--- src/rtl/serial_t.sv ---
// 8N1 UART transmitter: start bit, eight data bits LSB first, stop bit.
// tx and busy are both registered; the first start-bit cycle follows the accepting edge.
module serial_t #(
  parameter int CLK_PER_BIT = 50,
  parameter int CTR_SIZE    = 6
) (
  input  logic       clk,
  input  logic       rst,
  output logic       tx,
  input  logic       block,
  output logic       busy,
  input  logic [7:0] data,
  input  logic       send
);

  typedef enum logic [1:0] {
    IDLE      = 2'd0,
    START_BIT = 2'd1,
    DATA      = 2'd2,
    STOP_BIT  = 2'd3
  } state_e;

  state_e              state_q, state_d;
  logic [CTR_SIZE-1:0] ctr_q, ctr_d;
  logic [2:0]          idx_q, idx_d;
  logic [7:0]          data_q, data_d;
  logic                tx_q, tx_d;
  logic                busy_q, busy_d;
  logic                period_end;

  assign period_end = (ctr_q == CTR_SIZE'(CLK_PER_BIT - 1));
  assign tx         = tx_q;
  assign busy       = busy_q;

  // tx_d is derived from the state being entered so tx lines up with that state's first cycle.
  always_comb begin
    state_d = state_q;
    ctr_d   = ctr_q;
    idx_d   = idx_q;
    data_d  = data_q;
    tx_d    = tx_q;
    busy_d  = 1'b1;
    case (state_q)
      IDLE: begin
        tx_d   = 1'b1;
        busy_d = block;
        if (send && !block) begin
          data_d  = data;
          ctr_d   = '0;
          idx_d   = 3'd0;
          state_d = START_BIT;
          tx_d    = 1'b0;
          busy_d  = 1'b1;
        end
      end
      START_BIT: begin
        if (period_end) begin
          ctr_d   = '0;
          state_d = DATA;
          tx_d    = data_q[0];
        end else begin
          ctr_d = ctr_q + CTR_SIZE'(1);
          tx_d  = 1'b0;
        end
      end
      DATA: begin
        if (period_end) begin
          ctr_d = '0;
          if (idx_q == 3'd7) begin
            state_d = STOP_BIT;
            tx_d    = 1'b1;
          end else begin
            // Shift so the bit on the line is always data_q[0].
            idx_d  = idx_q + 3'd1;
            data_d = {1'b0, data_q[7:1]};
            tx_d   = data_q[1];
          end
        end else begin
          ctr_d = ctr_q + CTR_SIZE'(1);
          tx_d  = data_q[0];
        end
      end
      STOP_BIT: begin
        tx_d = 1'b1;
        if (period_end) begin
          ctr_d   = '0;
          state_d = IDLE;
          busy_d  = block;
        end else begin
          ctr_d = ctr_q + CTR_SIZE'(1);
        end
      end
      default: begin
        state_d = IDLE;
        tx_d    = 1'b1;
        busy_d  = 1'b0;
      end
    endcase
  end

  always_ff @(posedge clk) begin
    if (rst) begin
      state_q <= IDLE;
      ctr_q   <= '0;
      idx_q   <= 3'd0;
      data_q  <= 8'd0;
      tx_q    <= 1'b1;
      busy_q  <= 1'b0;
    end else begin
      state_q <= state_d;
      ctr_q   <= ctr_d;
      idx_q   <= idx_d;
      data_q  <= data_d;
      tx_q    <= tx_d;
      busy_q  <= busy_d;
    end
  end

endmodule

--- config.mk ---
export PLATFORM = asap7
export DESIGN_NAME = serial_t
export DESIGN_NICKNAME = d
export VERILOG_FILES = /design/src/rtl/serial_t.sv
export SDC_FILE = /design/constraint.sdc
export NUM_CORES = 1
export LEC_CHECK = 0
export BUFFER_PORTS_ARGS = -buffer_cell BUFx2_ASAP7_75t_R
export CAP_MARGIN = 15
export CORE_ASPECT_RATIO = 1.75
export CORE_UTILIZATION = 30
export CORNER = WC
export DETAILED_ROUTE_END_ITERATION = 12
export PLACE_DENSITY_LB_ADDON = 0.25
export SYNTH_ARGS = -nofsm -noshare
export SYNTH_HDL_FRONTEND = slang
export SYNTH_SLANG_ARGS = --single-unit
--- constraint.sdc ---
# times in ps, capacitances in fF
create_clock -name clk -period 440 [get_ports clk]
set_clock_uncertainty 5 [all_clocks]
set_input_delay 22 -clock clk [delete_from_list [all_inputs] [get_ports clk]]
set_output_delay 22 -clock clk [all_outputs]
set_load 5 [all_outputs]
==> results of run 1 <==
cells by family (layout without fill, tap and decap cells):
kind of cell | count (synthesis) | in the layout
XOR/XNOR | 2 | 2
AND/OR/NAND/NOR | 51 | 51
flip-flops | 21 | 21
AO/OA/AOI/OAI | 42 | 42
buffers and inverters | 34 | 63
cells in the final DEF (no fill, tap or decap):
cell type,n
AO21x1,6
AND5x1,2
AOI211x1,7
NAND2x1,6
OAI21x1,2
OR5x2,2
AND2x2,4
OA211x2,10
BUFx10,1
DFFHQNx1,21
OA21x2,11
AO32x1,2
BUFx2,39
NOR3x1,1
OR2x2,2
AO33x2,1
AND4x1,6
OR3x1,8
OA31x2,2
OR4x1,7
NOR2x1,9
AOI21x1,1
INVx1,23
AND3x1,3
XNOR2x2,2
NAND2x2,1
registers in the layout, indices dropped and copies added (netlist names):
| register | count |
|---|---|
| idx_q | 3 |
| state_q | 2 |
| tx | 1 |
| busy | 1 |
| ctr_q | 6 |
| data_q | 8 |
synth_stat cells, drive strengths merged, types with 3 or more instances:
cell type / instances / area share (%)
INV: 23 / 5.4
DFFHQN: 21 / 33
BUF: 11 / 5.2
OA21: 11 / 6.1
OA211: 10 / 6.3
NOR2: 9 / 4.2
OR3: 8 / 3.8
AOI211: 7 / 6.6
NAND2: 7 / 3.6
OR4: 7 / 3.9
AND4: 6 / 3.3
AO21: 6 / 2.8
AND2: 4 / 1.9
AND3: 3 / 1.4
critical path, cell delays in order (launching register included):
cell	delay [ps]
DFFHQNx1	105
NOR3x1	41
OR5x2	121
OAI21x1	36
BUFx2	58
AOI211x1	31
BUFx2	35
where the power goes:
part	switching (mW)	internal (mW)
logic	0.00728	0.00778
registers	0.00130	0.0463
clock network	0.0144	0.0130
routing by layer:
metal  part of all wire [%]  vias to the layer above  track usage (%)
M1                        -                      591                -
M2                       37                      760            9.573
M3                       56                       43            10.86
M4                      5.2                       10            1.231
M5                      2.2                        0            1.375
M6                        0                        0                0
M7                        0                        -                0
layout make-up:
type | count | area, um^2
clock buffer | 4 | 0.4228
fill | 328 | 37.54
inverter | 23 | 1.006
tap | 76 | 2.216
sequential | 21 | 6.124
multi-input combinational | 95 | 10.45
timing repair buffer | 36 | 2.624
worst max path at each step:
stage,start,to,depth (start not counted)
floorplan,ctr_q[4],idx_q[2],5
global placement,idx_q[2],data_q[4],5
detailed placement,idx_q[2],data_q[4],5
CTS,idx_q[2],data_q[1],6
global route,idx_q[2],data_q[1],6
finish,idx_q[2],data_q[1],6
timing repair:
action,4_1_cts,5_1_grt
hold buffers,12,0
setup endpoints to repair,0,1
hold endpoints to repair,9,0
gates resized for setup,0,1
==> key figures, run 1 <==
Run status
  • Status: finished clean

Cells and area
  • Final Util: 37.83%
  • Fin cells: 255
  • Share of cells above drive strength 1: 41.90%
  • Final instance area: 22.85 um^2
  • Antenna cells: 0
  • Layout Nets: 192
  • Area delta synth->final: 23.29%

Synth
  • Synth unique cells: 29
  • Syn_nets: 162
  • Largest family of logic cells by synthesized area: compound AO/OA/AOI/OAI gates
  • Compound-Gate Fraction of Synth Area: 28.09%
  • Avg Cell Area, Syn: 0.1235 um^2
  • Area share of and/or/nand/nor cells after synthesis: 26.51%
  • Synth Flop Type: DFFHQNx1
  • Xor/xnor share of the synthesized area: 1.731%
  • Post-Syn Area: 18.53 um^2
  • Flops & latches, synth: 21
  • Ys async rst share: 0%
  • Adder-cell share of the synthesized area: 0%
  • Synth Instances: 150
  • Synthesis Warnings: 1
  • Seq/Total Area, Yosys: 33.04%

Global routing
  • Largest net degree at the start of global routing: 15
  • GR Overflow Total: 0
  • Tot GR Track Use: 4.803%
  • First-pass GRT wire length: 597 um
  • Vias in the first global route: 1412

Clocking
  • Clock net sink count: 21
  • H-tree lvl count: 1
  • Setup bufs post-CTS: 0
  • Cts bufs inserted: 3
  • CTS tree: built
  • Latest clock arrival within the worst-skew pair: 74 ps
  • Root buffer cell: BUFx2
  • CTS clock-pin slew for the worst setup and hold paths: 65 ps
  • CTS max path bufs: 2

Setup path
  • R2R Setup Slk: 15 ps
  • Crit. End Element: flip-flop
  • CP Data Arrival Time: 499 ps
  • CP required: 514 ps
  • Reg-to-Reg Start: idx_q[2]
  • WS Path Type: flip-flop to flip-flop
  • Worst reg2reg path depth: 6
  • CP max FO: 11
  • FF-to-FF End: data_q[1]
  • Worst Setup Start Kind: flip-flop

STA
  • Slew of the pin with the lowest slew margin: 154.7 ps
  • Setup violations, final: 0
  • Min cycle time layout: 424.9 ps
  • Crit share post-route: 96.56%
  • Post-route setup slack: 15.15 ps
  • Sum Neg Setup Slack: 0 ps
  • Worst hold slack: 7.865 ps
  • Final Hold Viols: 0
  • Slew Limit Fails: 0
  • RSZ-0062 raised after global routing: false
  • Worst relative slew slack: 51.65%
  • Max Freq: 2354 MHz

Route
  • Vias per std cell: 5.506
  • Wl on M2: 133 um
  • Routed len/inst: 1.424 um
  • Routed wire length: 363 um
  • M3 Wirelength: 203 um
  • Routed wl M4: 19 um
  • Drt drc: 0
  • Vias: 1404
  • Pre-Repair DR Iteration Count: 2
  • Antenna Nets Post-Route: 0
  • Number of DRC markers in iteration 0: 28

Place
  • GP Congestion: 0.5023
  • Port Buf Inserts: 13
  • Hpwl dp: 278.1 um
  • Place WS: 39.82 ps
  • Placement Cell Area: 21.53 um^2
  • Dpl cells: 239

Run
  • Max Cap Violations: 0

Floorplan
  • Die ar.: 98.44 um^2
  • Num rows: 38
  • IO Pins: 14
  • Starting density of the core: 30.69%
  • Core area: 60.39 um^2
  • Die Span X: 7.941 um
  • Die height: 12.40 um

Min path
  • Hold_sp: rst
  • Hold Path Class: input port to flip-flop
  • Hold-critical path depth: 3
  • End of the worst hold path: data_q[3]

Pwr
  • Tot Pwr: 0.09035 mW
  • Power density over cell area: 3954 nW/um^2
  • Peak supply drop: 0.002065 V
  • Leakage Power: 245.7 nW
Power figures use the tool's default switching activity.
==> inputs of run 2 (changes only) <==
- ABC_AREA: not set -> 1
- RECOVER_POWER: not set -> 100
- SLEW_MARGIN: not set -> 20
==> run 2 against run 1 <==
Against the previous run: sequential power is 2% higher; synthesized cell count increased by 10%; die area is 6.8% higher; critical path depth rose by 1; hold slack lost 4.2 ps; worst setup slack gained 15 ps; via count down 6.6%; largest power group unchanged; critical endpoint is now data_q[7]; design area grew 3.0%; flip-flop and latch count unchanged; sequential share of layout area fell by 0.78 points.
==> key figures, run 2 <==
Cells and area
  • Area delta synth->final: 16.87% (was 23.29%)
  • Fill cells: 342 (was 328)
  • Share of cells above drive strength 1: 21.86% (was 41.90%)
  • Commonest non-fill, non-tap cell in the layout: INVx1 (was BUFx2)
  • Largest regs: data_q (8), ctr_q (6), idx_q (3) (unchanged)
  • Max reg flops: 8 (unchanged)
  • Antenna cells: 0 (unchanged)
  • Area occupied by multi-input gates: 11.82 um^2 (was 10.45 um^2)
  • Reg area: 6.124 um^2 (unchanged)
  • Commonest non-fill, non-tap cells in the layout: 27 x INVx1, 24 x OAI21x1, 23 x BUFx2, 21 x DFFHQNx1, 20 x NAND2x1 (was 39 x BUFx2, 23 x INVx1, 21 x DFFHQNx1, 11 x OA21x2, 10 x OA211x2)
  • Final instance area: 23.53 um^2 (was 22.85 um^2)
  • Fin cells: 261 (was 255)
  • Layout Nets: 196 (was 192)
  • Reg with most FFs: data_q (unchanged)

STA
  • Slew of the pin with the lowest slew margin: 154.0 ps (was 154.7 ps)
  • Sum Neg Setup Slack: 0 ps (unchanged)
  • Min cycle time layout: 410.3 ps (was 424.9 ps)
  • Final Hold Viols: 0 (unchanged)
  • Slew Limit Fails: 0 (unchanged)
  • Crit share post-route: 93.25% (was 96.56%)
  • Max Freq: 2437 MHz (was 2354 MHz)
  • Setup violations, final: 0 (unchanged)
  • Worst relative slew slack: 51.87% (was 51.65%)
  • RSZ-0062 raised after global routing: false (unchanged)

Route
  • Routed wire length: 341 um (was 363 um)
  • Pre-Repair DR Iteration Count: 2 (unchanged)
  • Drt drc: 0 (unchanged)
  • Antenna Nets Post-Route: 0 (unchanged)
  • Vias: 1312 (was 1404)
  • Vias per std cell: 5.027 (was 5.506)
  • Number of DRC markers in iteration 0: 10 (was 28)
  • Routed len/inst: 1.307 um (was 1.424 um)

Clocking
  • Cts bufs inserted: 3 (unchanged)
  • Root buffer cell: BUFx2 (unchanged)
  • Cts repair resizes: 0 (unchanged)
  • CTS tree: built (unchanged)
  • CTS max path bufs: 2 (unchanged)
  • H-tree lvl count: 1 (unchanged)
  • Latest clock arrival within the worst-skew pair: 71 ps (was 74 ps)
  • Clock net sink count: 21 (unchanged)
  • Setup bufs post-CTS: 0 (unchanged)
  • Hold-fix buffers, CTS: 3 (was 12)
  • CTS clock-pin slew for the worst setup and hold paths: 56 ps (was 65 ps)

Synth
  • Seq/Total Area, Yosys: 30.41% (was 33.04%)
  • Cell taking the most area after synthesis: DFFHQNx1 (unchanged)
  • Ranking of synthesized cells by area: DFFHQNx1 30%, OAI21x1 14%, AOI21x1 9.8% (was DFFHQNx1 33%, AOI211x1 6.6%, OA211x2 6.3%)
  • Synth Instances: 165 (was 150)
  • Synthesis Warnings: 1 (unchanged)
  • Synth unique cells: 25 (was 29)
  • Syn_nets: 177 (was 162)
  • Post-synth top cells: 26 x INVx1, 24 x OAI21x1, 21 x DFFHQNx1 (was 23 x INVx1, 21 x DFFHQNx1, 11 x OA21x2)
  • Avg Cell Area, Syn: 0.1220 um^2 (was 0.1235 um^2)
  • Post-synth top area share: 30.41% (was 33.04%)
  • Count leader, synth: INVx1 (unchanged)
  • Synth Flop Type: DFFHQNx1 (unchanged)
  • Flops & latches, synth: 21 (unchanged)
  • Ys async rst share: 0% (unchanged)
  • Post-Syn Area: 20.14 um^2 (was 18.53 um^2)

Setup path
  • WS Path Type: flip-flop to flip-flop (unchanged)
  • CP max FO: 11 (unchanged)
  • CP Data Arrival Time: 455 ps (was 499 ps)
  • CP required: 485 ps (was 514 ps)
  • Worst Setup Start Kind: flip-flop (unchanged)
  • Crit. End Element: flip-flop (unchanged)

Global routing
  • GR Overflow Total: 0 (unchanged)
  • Largest net degree at the start of global routing: 16 (was 15)
  • Tot GR Track Use: 4.244% (was 4.803%)
  • First-pass GRT wire length: 573 um (was 597 um)
  • Vias in the first global route: 1303 (was 1412)

Floorplan
  • Die Span X: 8.192 um (was 7.941 um)
  • IO Pins: 14 (unchanged)
  • Die ar.: 105.2 um^2 (was 98.44 um^2)
  • Num rows: 39 (was 38)
  • Core area: 64.82 um^2 (was 60.39 um^2)
  • Die height: 12.84 um (was 12.40 um)
  • Starting density of the core: 31.06% (was 30.69%)

Pwr
  • Power density over cell area: 3952 nW/um^2 (was 3954 nW/um^2)
  • Peak supply drop: 0.0009998 V (was 0.002065 V)
  • Leakage Power: 238.7 nW (was 245.7 nW)

Place
  • Placement Cell Area: 22.91 um^2 (was 21.53 um^2)
  • GP Congestion: 0.4951 (was 0.5023)
  • Dpl cells: 254 (was 239)
  • Port Buf Inserts: 13 (unchanged)
  • Hpwl dp: 276.6 um (was 278.1 um)

Min path
  • Hold Path Class: input port to flip-flop (unchanged)

Run
  • Max Cap Violations: 0 (unchanged)

Run status
  • Status: finished clean (unchanged)
## run 2: cell count changes in the layout (fill, tap and decap cells not counted), moves of 9 or more
cell,change
NAND3x1,+11
AOI21x1,+16
BUFx2,-16
OA21x2,-9
OA211x2,-9
NAND2x1,+14
OAI21x1,+22
## run 2: cell type report
| type | count | area share (%) |
|---|---|---|
| Multi-Input combinational cell | 107 | 50.25 |
| Sequential cell | 21 | 26.02 |
| Tap cell | 78 | 9.665 |
| Timing Repair Buffer | 20 | 6.196 |
| Inverter | 31 | 6.072 |
| Clock buffer | 4 | 1.797 |
## run 2: worst max-delay path, stage by stage (launching register included)
cell and delay [ps]:
DFFHQNx1 127, NAND2x2 34, INVx2 27, OAI21x1 44, AND2x4 61, INVx3 43
OAI21x1 23, AOI21x1 22
## run 2: final timing paths
kind,startpoint,end,depth (start not counted),slack [ps]
setup reg to reg,state_q[0],data_q[7],7,30
hold reg to reg,idx_q[2],idx_q[2],1,85
hold / removal,block,busy,4,4
setup / recovery,state_q[0],data_q[7],7,30
## run 2: kinds of logic after synthesis
group                  share of synthesized area (%)
buffers and inverters                          10.86
AO/OA/AOI/OAI                                  27.95
flip-flops                                     30.41
AND/OR/NAND/NOR                                30.77
## run 2: routing by layer
layer  vias to the layer above  routed length, um  GRT usage [%]
M1                         564                  -              -
M2                         715                126          8.390
M3                          24                196          9.976
M4                           9                 14          1.149
M5                           0                  3         0.8413
M6                           0                  0              0
M7                           -                  0              0
## run 2: per-stage QoR
stage	utilization, %	worst slack (ps)	hold slack, ps	power (mW)
after floorplan	-	75.53	24.71	0.06567
after global placement	35.34	40.63	59.77	0.06789
after detailed placement	35.34	38.73	60.45	0.06789
after CTS	36.32	29.86	1.794	0.09420
after global routing	36.30	16.01	1.106	0.09656
final	36.30	29.69	3.640	0.09299
## run 2: power breakdown
part / internal (mW) / switching (mW)
Sequential: 0.0467 / 0.00170
Combinational: 0.00648 / 0.0109
Clock: 0.0130 / 0.0140
Total: 0.0662 / 0.0266
==> inputs of run 3 (changes only) <==
- CELL_PAD_IN_SITES_DETAIL_PLACEMENT: not set -> 2
- CELL_PAD_IN_SITES_GLOBAL_PLACEMENT: not set -> 2
- MAX_ROUTING_LAYER: not set -> M5
- PLACE_DENSITY_LB_ADDON: 0.25 -> 0.1
==> run 3 against run 2 <==
Against the previous run: global-route usage is 2.6 points higher; first-iteration DRC count rose to 3.3 times the previous value; sequential power about the same; clock power shrank 21%; worst setup slack improved by 1.1 ps; largest power group unchanged.
==> key figures, run 3 (synthesis results as in run 2) <==
Floorplan
  • Die height: 12.84 um (unchanged)
  • Core area: 64.82 um^2 (unchanged)
  • Die Span X: 8.192 um (unchanged)
  • Num rows: 39 (unchanged)
  • IO Pins: 14 (unchanged)
  • Starting density of the core: 31.06% (unchanged)
  • Die ar.: 105.2 um^2 (unchanged)

Route
  • Antenna Nets Post-Route: 0 (unchanged)
  • Routed wl M4: 12 um (was 14 um)
  • Number of DRC markers in iteration 0: 33 (was 10)
  • Routed len/inst: 1.513 um (was 1.307 um)
  • M3 Wirelength: 240 um (was 196 um)
  • Vias: 1352 (was 1312)
  • Wl on M2: 135 um (was 126 um)
  • Pre-Repair DR Iteration Count: 2 (unchanged)
  • Drt drc: 0 (unchanged)
  • Vias per std cell: 5.141 (was 5.027)
  • Top Layer Used: M5 (unchanged)
  • Routed wire length: 398 um (was 341 um)

Cells and area
  • Commonest non-fill, non-tap cell in the layout: INVx1 (unchanged)
  • Commonest non-fill, non-tap cells in the layout: 27 x INVx1, 25 x BUFx2, 24 x OAI21x1, 21 x DFFHQNx1, 20 x NAND2x1 (was 27 x INVx1, 24 x OAI21x1, 23 x BUFx2, 21 x DFFHQNx1, 20 x NAND2x1)
  • Final Util: 36.41% (was 36.30%)
  • Antenna cells: 0 (unchanged)
  • Final instance area: 23.61 um^2 (was 23.53 um^2)
  • Share of cells above drive strength 1: 22.16% (was 21.86%)
  • Area delta synth->final: 17.23% (was 16.87%)
  • Layout Nets: 198 (was 196)
  • Reg with most FFs: data_q (unchanged)
  • Fin cells: 263 (was 261)
  • Largest regs: data_q (8), ctr_q (6), idx_q (3) (unchanged)
  • Max reg flops: 8 (unchanged)

STA
  • Slew of the pin with the lowest slew margin: 150.0 ps (was 154.0 ps)
  • Setup violations, final: 0 (unchanged)
  • Post-route setup slack: 30.79 ps (was 29.69 ps)
  • Max Freq: 2444 MHz (was 2437 MHz)
  • Worst relative slew slack: 53.13% (was 51.87%)
  • Final Hold Viols: 0 (unchanged)
  • Slew Limit Fails: 0 (unchanged)
  • Crit share post-route: 93.00% (was 93.25%)
  • Min cycle time layout: 409.2 ps (was 410.3 ps)
  • Sum Neg Setup Slack: 0 ps (unchanged)
  • RSZ-0062 raised after global routing: false (unchanged)

Pwr
  • Peak supply drop: 0.0007284 V (was 0.0009998 V)
  • Power density over cell area: 3718 nW/um^2 (was 3952 nW/um^2)
  • Leakage Power: 238.8 nW (was 238.7 nW)

Setup path
  • CP max FO: 11 (unchanged)
  • Worst Setup Start Kind: flip-flop (unchanged)
  • CP Data Arrival Time: 454 ps (was 455 ps)
  • Crit. End Element: flip-flop (unchanged)
  • CP required: 485 ps (about the same)
  • WS Path Type: flip-flop to flip-flop (unchanged)
  • R2R Setup Slk: 31 ps (was 30 ps)

Clocking
  • Clock net sink count: 21 (unchanged)
  • Root buffer cell: BUFx2 (unchanged)
  • Latest clock arrival within the worst-skew pair: 71 ps (about the same)
  • CTS max path bufs: 2 (unchanged)
  • H-tree lvl count: 1 (unchanged)
  • CTS tree: built (unchanged)
  • Setup bufs post-CTS: 0 (unchanged)
  • Hold-fix buffers, CTS: 4 (was 3)
  • Cts bufs inserted: 3 (unchanged)
  • CTS clock-pin slew for the worst setup and hold paths: 59 ps (was 56 ps)
  • Cts repair resizes: 0 (unchanged)

Place
  • Placement Cell Area: 22.98 um^2 (was 22.91 um^2)
  • GP Congestion: 0.5057 (was 0.4951)
  • Port Buf Inserts: 13 (unchanged)
  • Dpl cells: 254 (unchanged)
  • Hpwl dp: 326.6 um (was 276.6 um)
  • Place WS: 40.39 ps (was 38.73 ps)

Global routing
  • Vias in the first global route: 1460 (was 1303)
  • First-pass GRT wire length: 685 um (was 573 um)
  • GR Overflow Total: 0 (unchanged)
  • Tot GR Track Use: 6.829% (was 4.244%)
  • Largest net degree at the start of global routing: 16 (unchanged)

Min path
  • Hold Path Class: input port to flip-flop (unchanged)

Run status
  • Status: finished clean (unchanged)

Run
  • Max Cap Violations: 0 (unchanged)
-- run 3: changes by cell type in the layout (fill, tap and decap cells not counted), sizes merged --
cell  delta
BUF      +2
-- run 3: layout make-up --
type,instances,area [um^2]
Clock buffer,4,0.2916
Fill cell,419,41.22
Inverter,31,1.429
Multi-Input combinational cell,107,11.81
Sequential cell,21,6.124
Tap cell,78,2.274
Timing Repair Buffer,22,1.677
-- run 3: layer usage --
| metal | track usage (%) | vias up |
|---|---|---|
| M7 | - | - |
| M1 | - | 568 |
| M6 | - | 0 |
| M3 | 12.97 | 25 |
| M4 | 1.109 | 11 |
| M2 | 9.204 | 748 |
| M5 | 1.643 | 0 |
-- run 3: through the flow --
stage | hold WS [ps] | power (mW)
6_report | 11.00 | 0.08776
5_1_grt | 4.298 | 0.09185
4_1_cts | 3.018 | 0.08882
3_5_place_dp | 60.87 | 0.06811
3_3_place_gp | 61.51 | 0.06791
2_1_floorplan | 24.71 | 0.06567
-- run 3: where the power goes --
| part | internal, mW | switching, mW |
|---|---|---|
| combinational | 0.00674 | 0.0111 |
| sequential | 0.0467 | 0.00168 |
| clock | 0.00723 | 0.0141 |
| total | 0.0607 | 0.0268 |
-- run 3: critical path, stage by stage (launching register included) --
cell      delay, ps
DFFHQNx1        128
NAND2x2          33
INVx2            27
OAI21x1          43
AND2x4           61
INVx3            42
OAI21x1          24
AOI21x1          21
-- run 3: final timing paths --
check / from / to / cells past startpoint
max: state_q[0] / data_q[6] / 7
min: data[5] / data_q[5] / 5
max reg2reg: state_q[0] / data_q[6] / 7
min reg2reg: idx_q[2] / idx_q[2] / 1
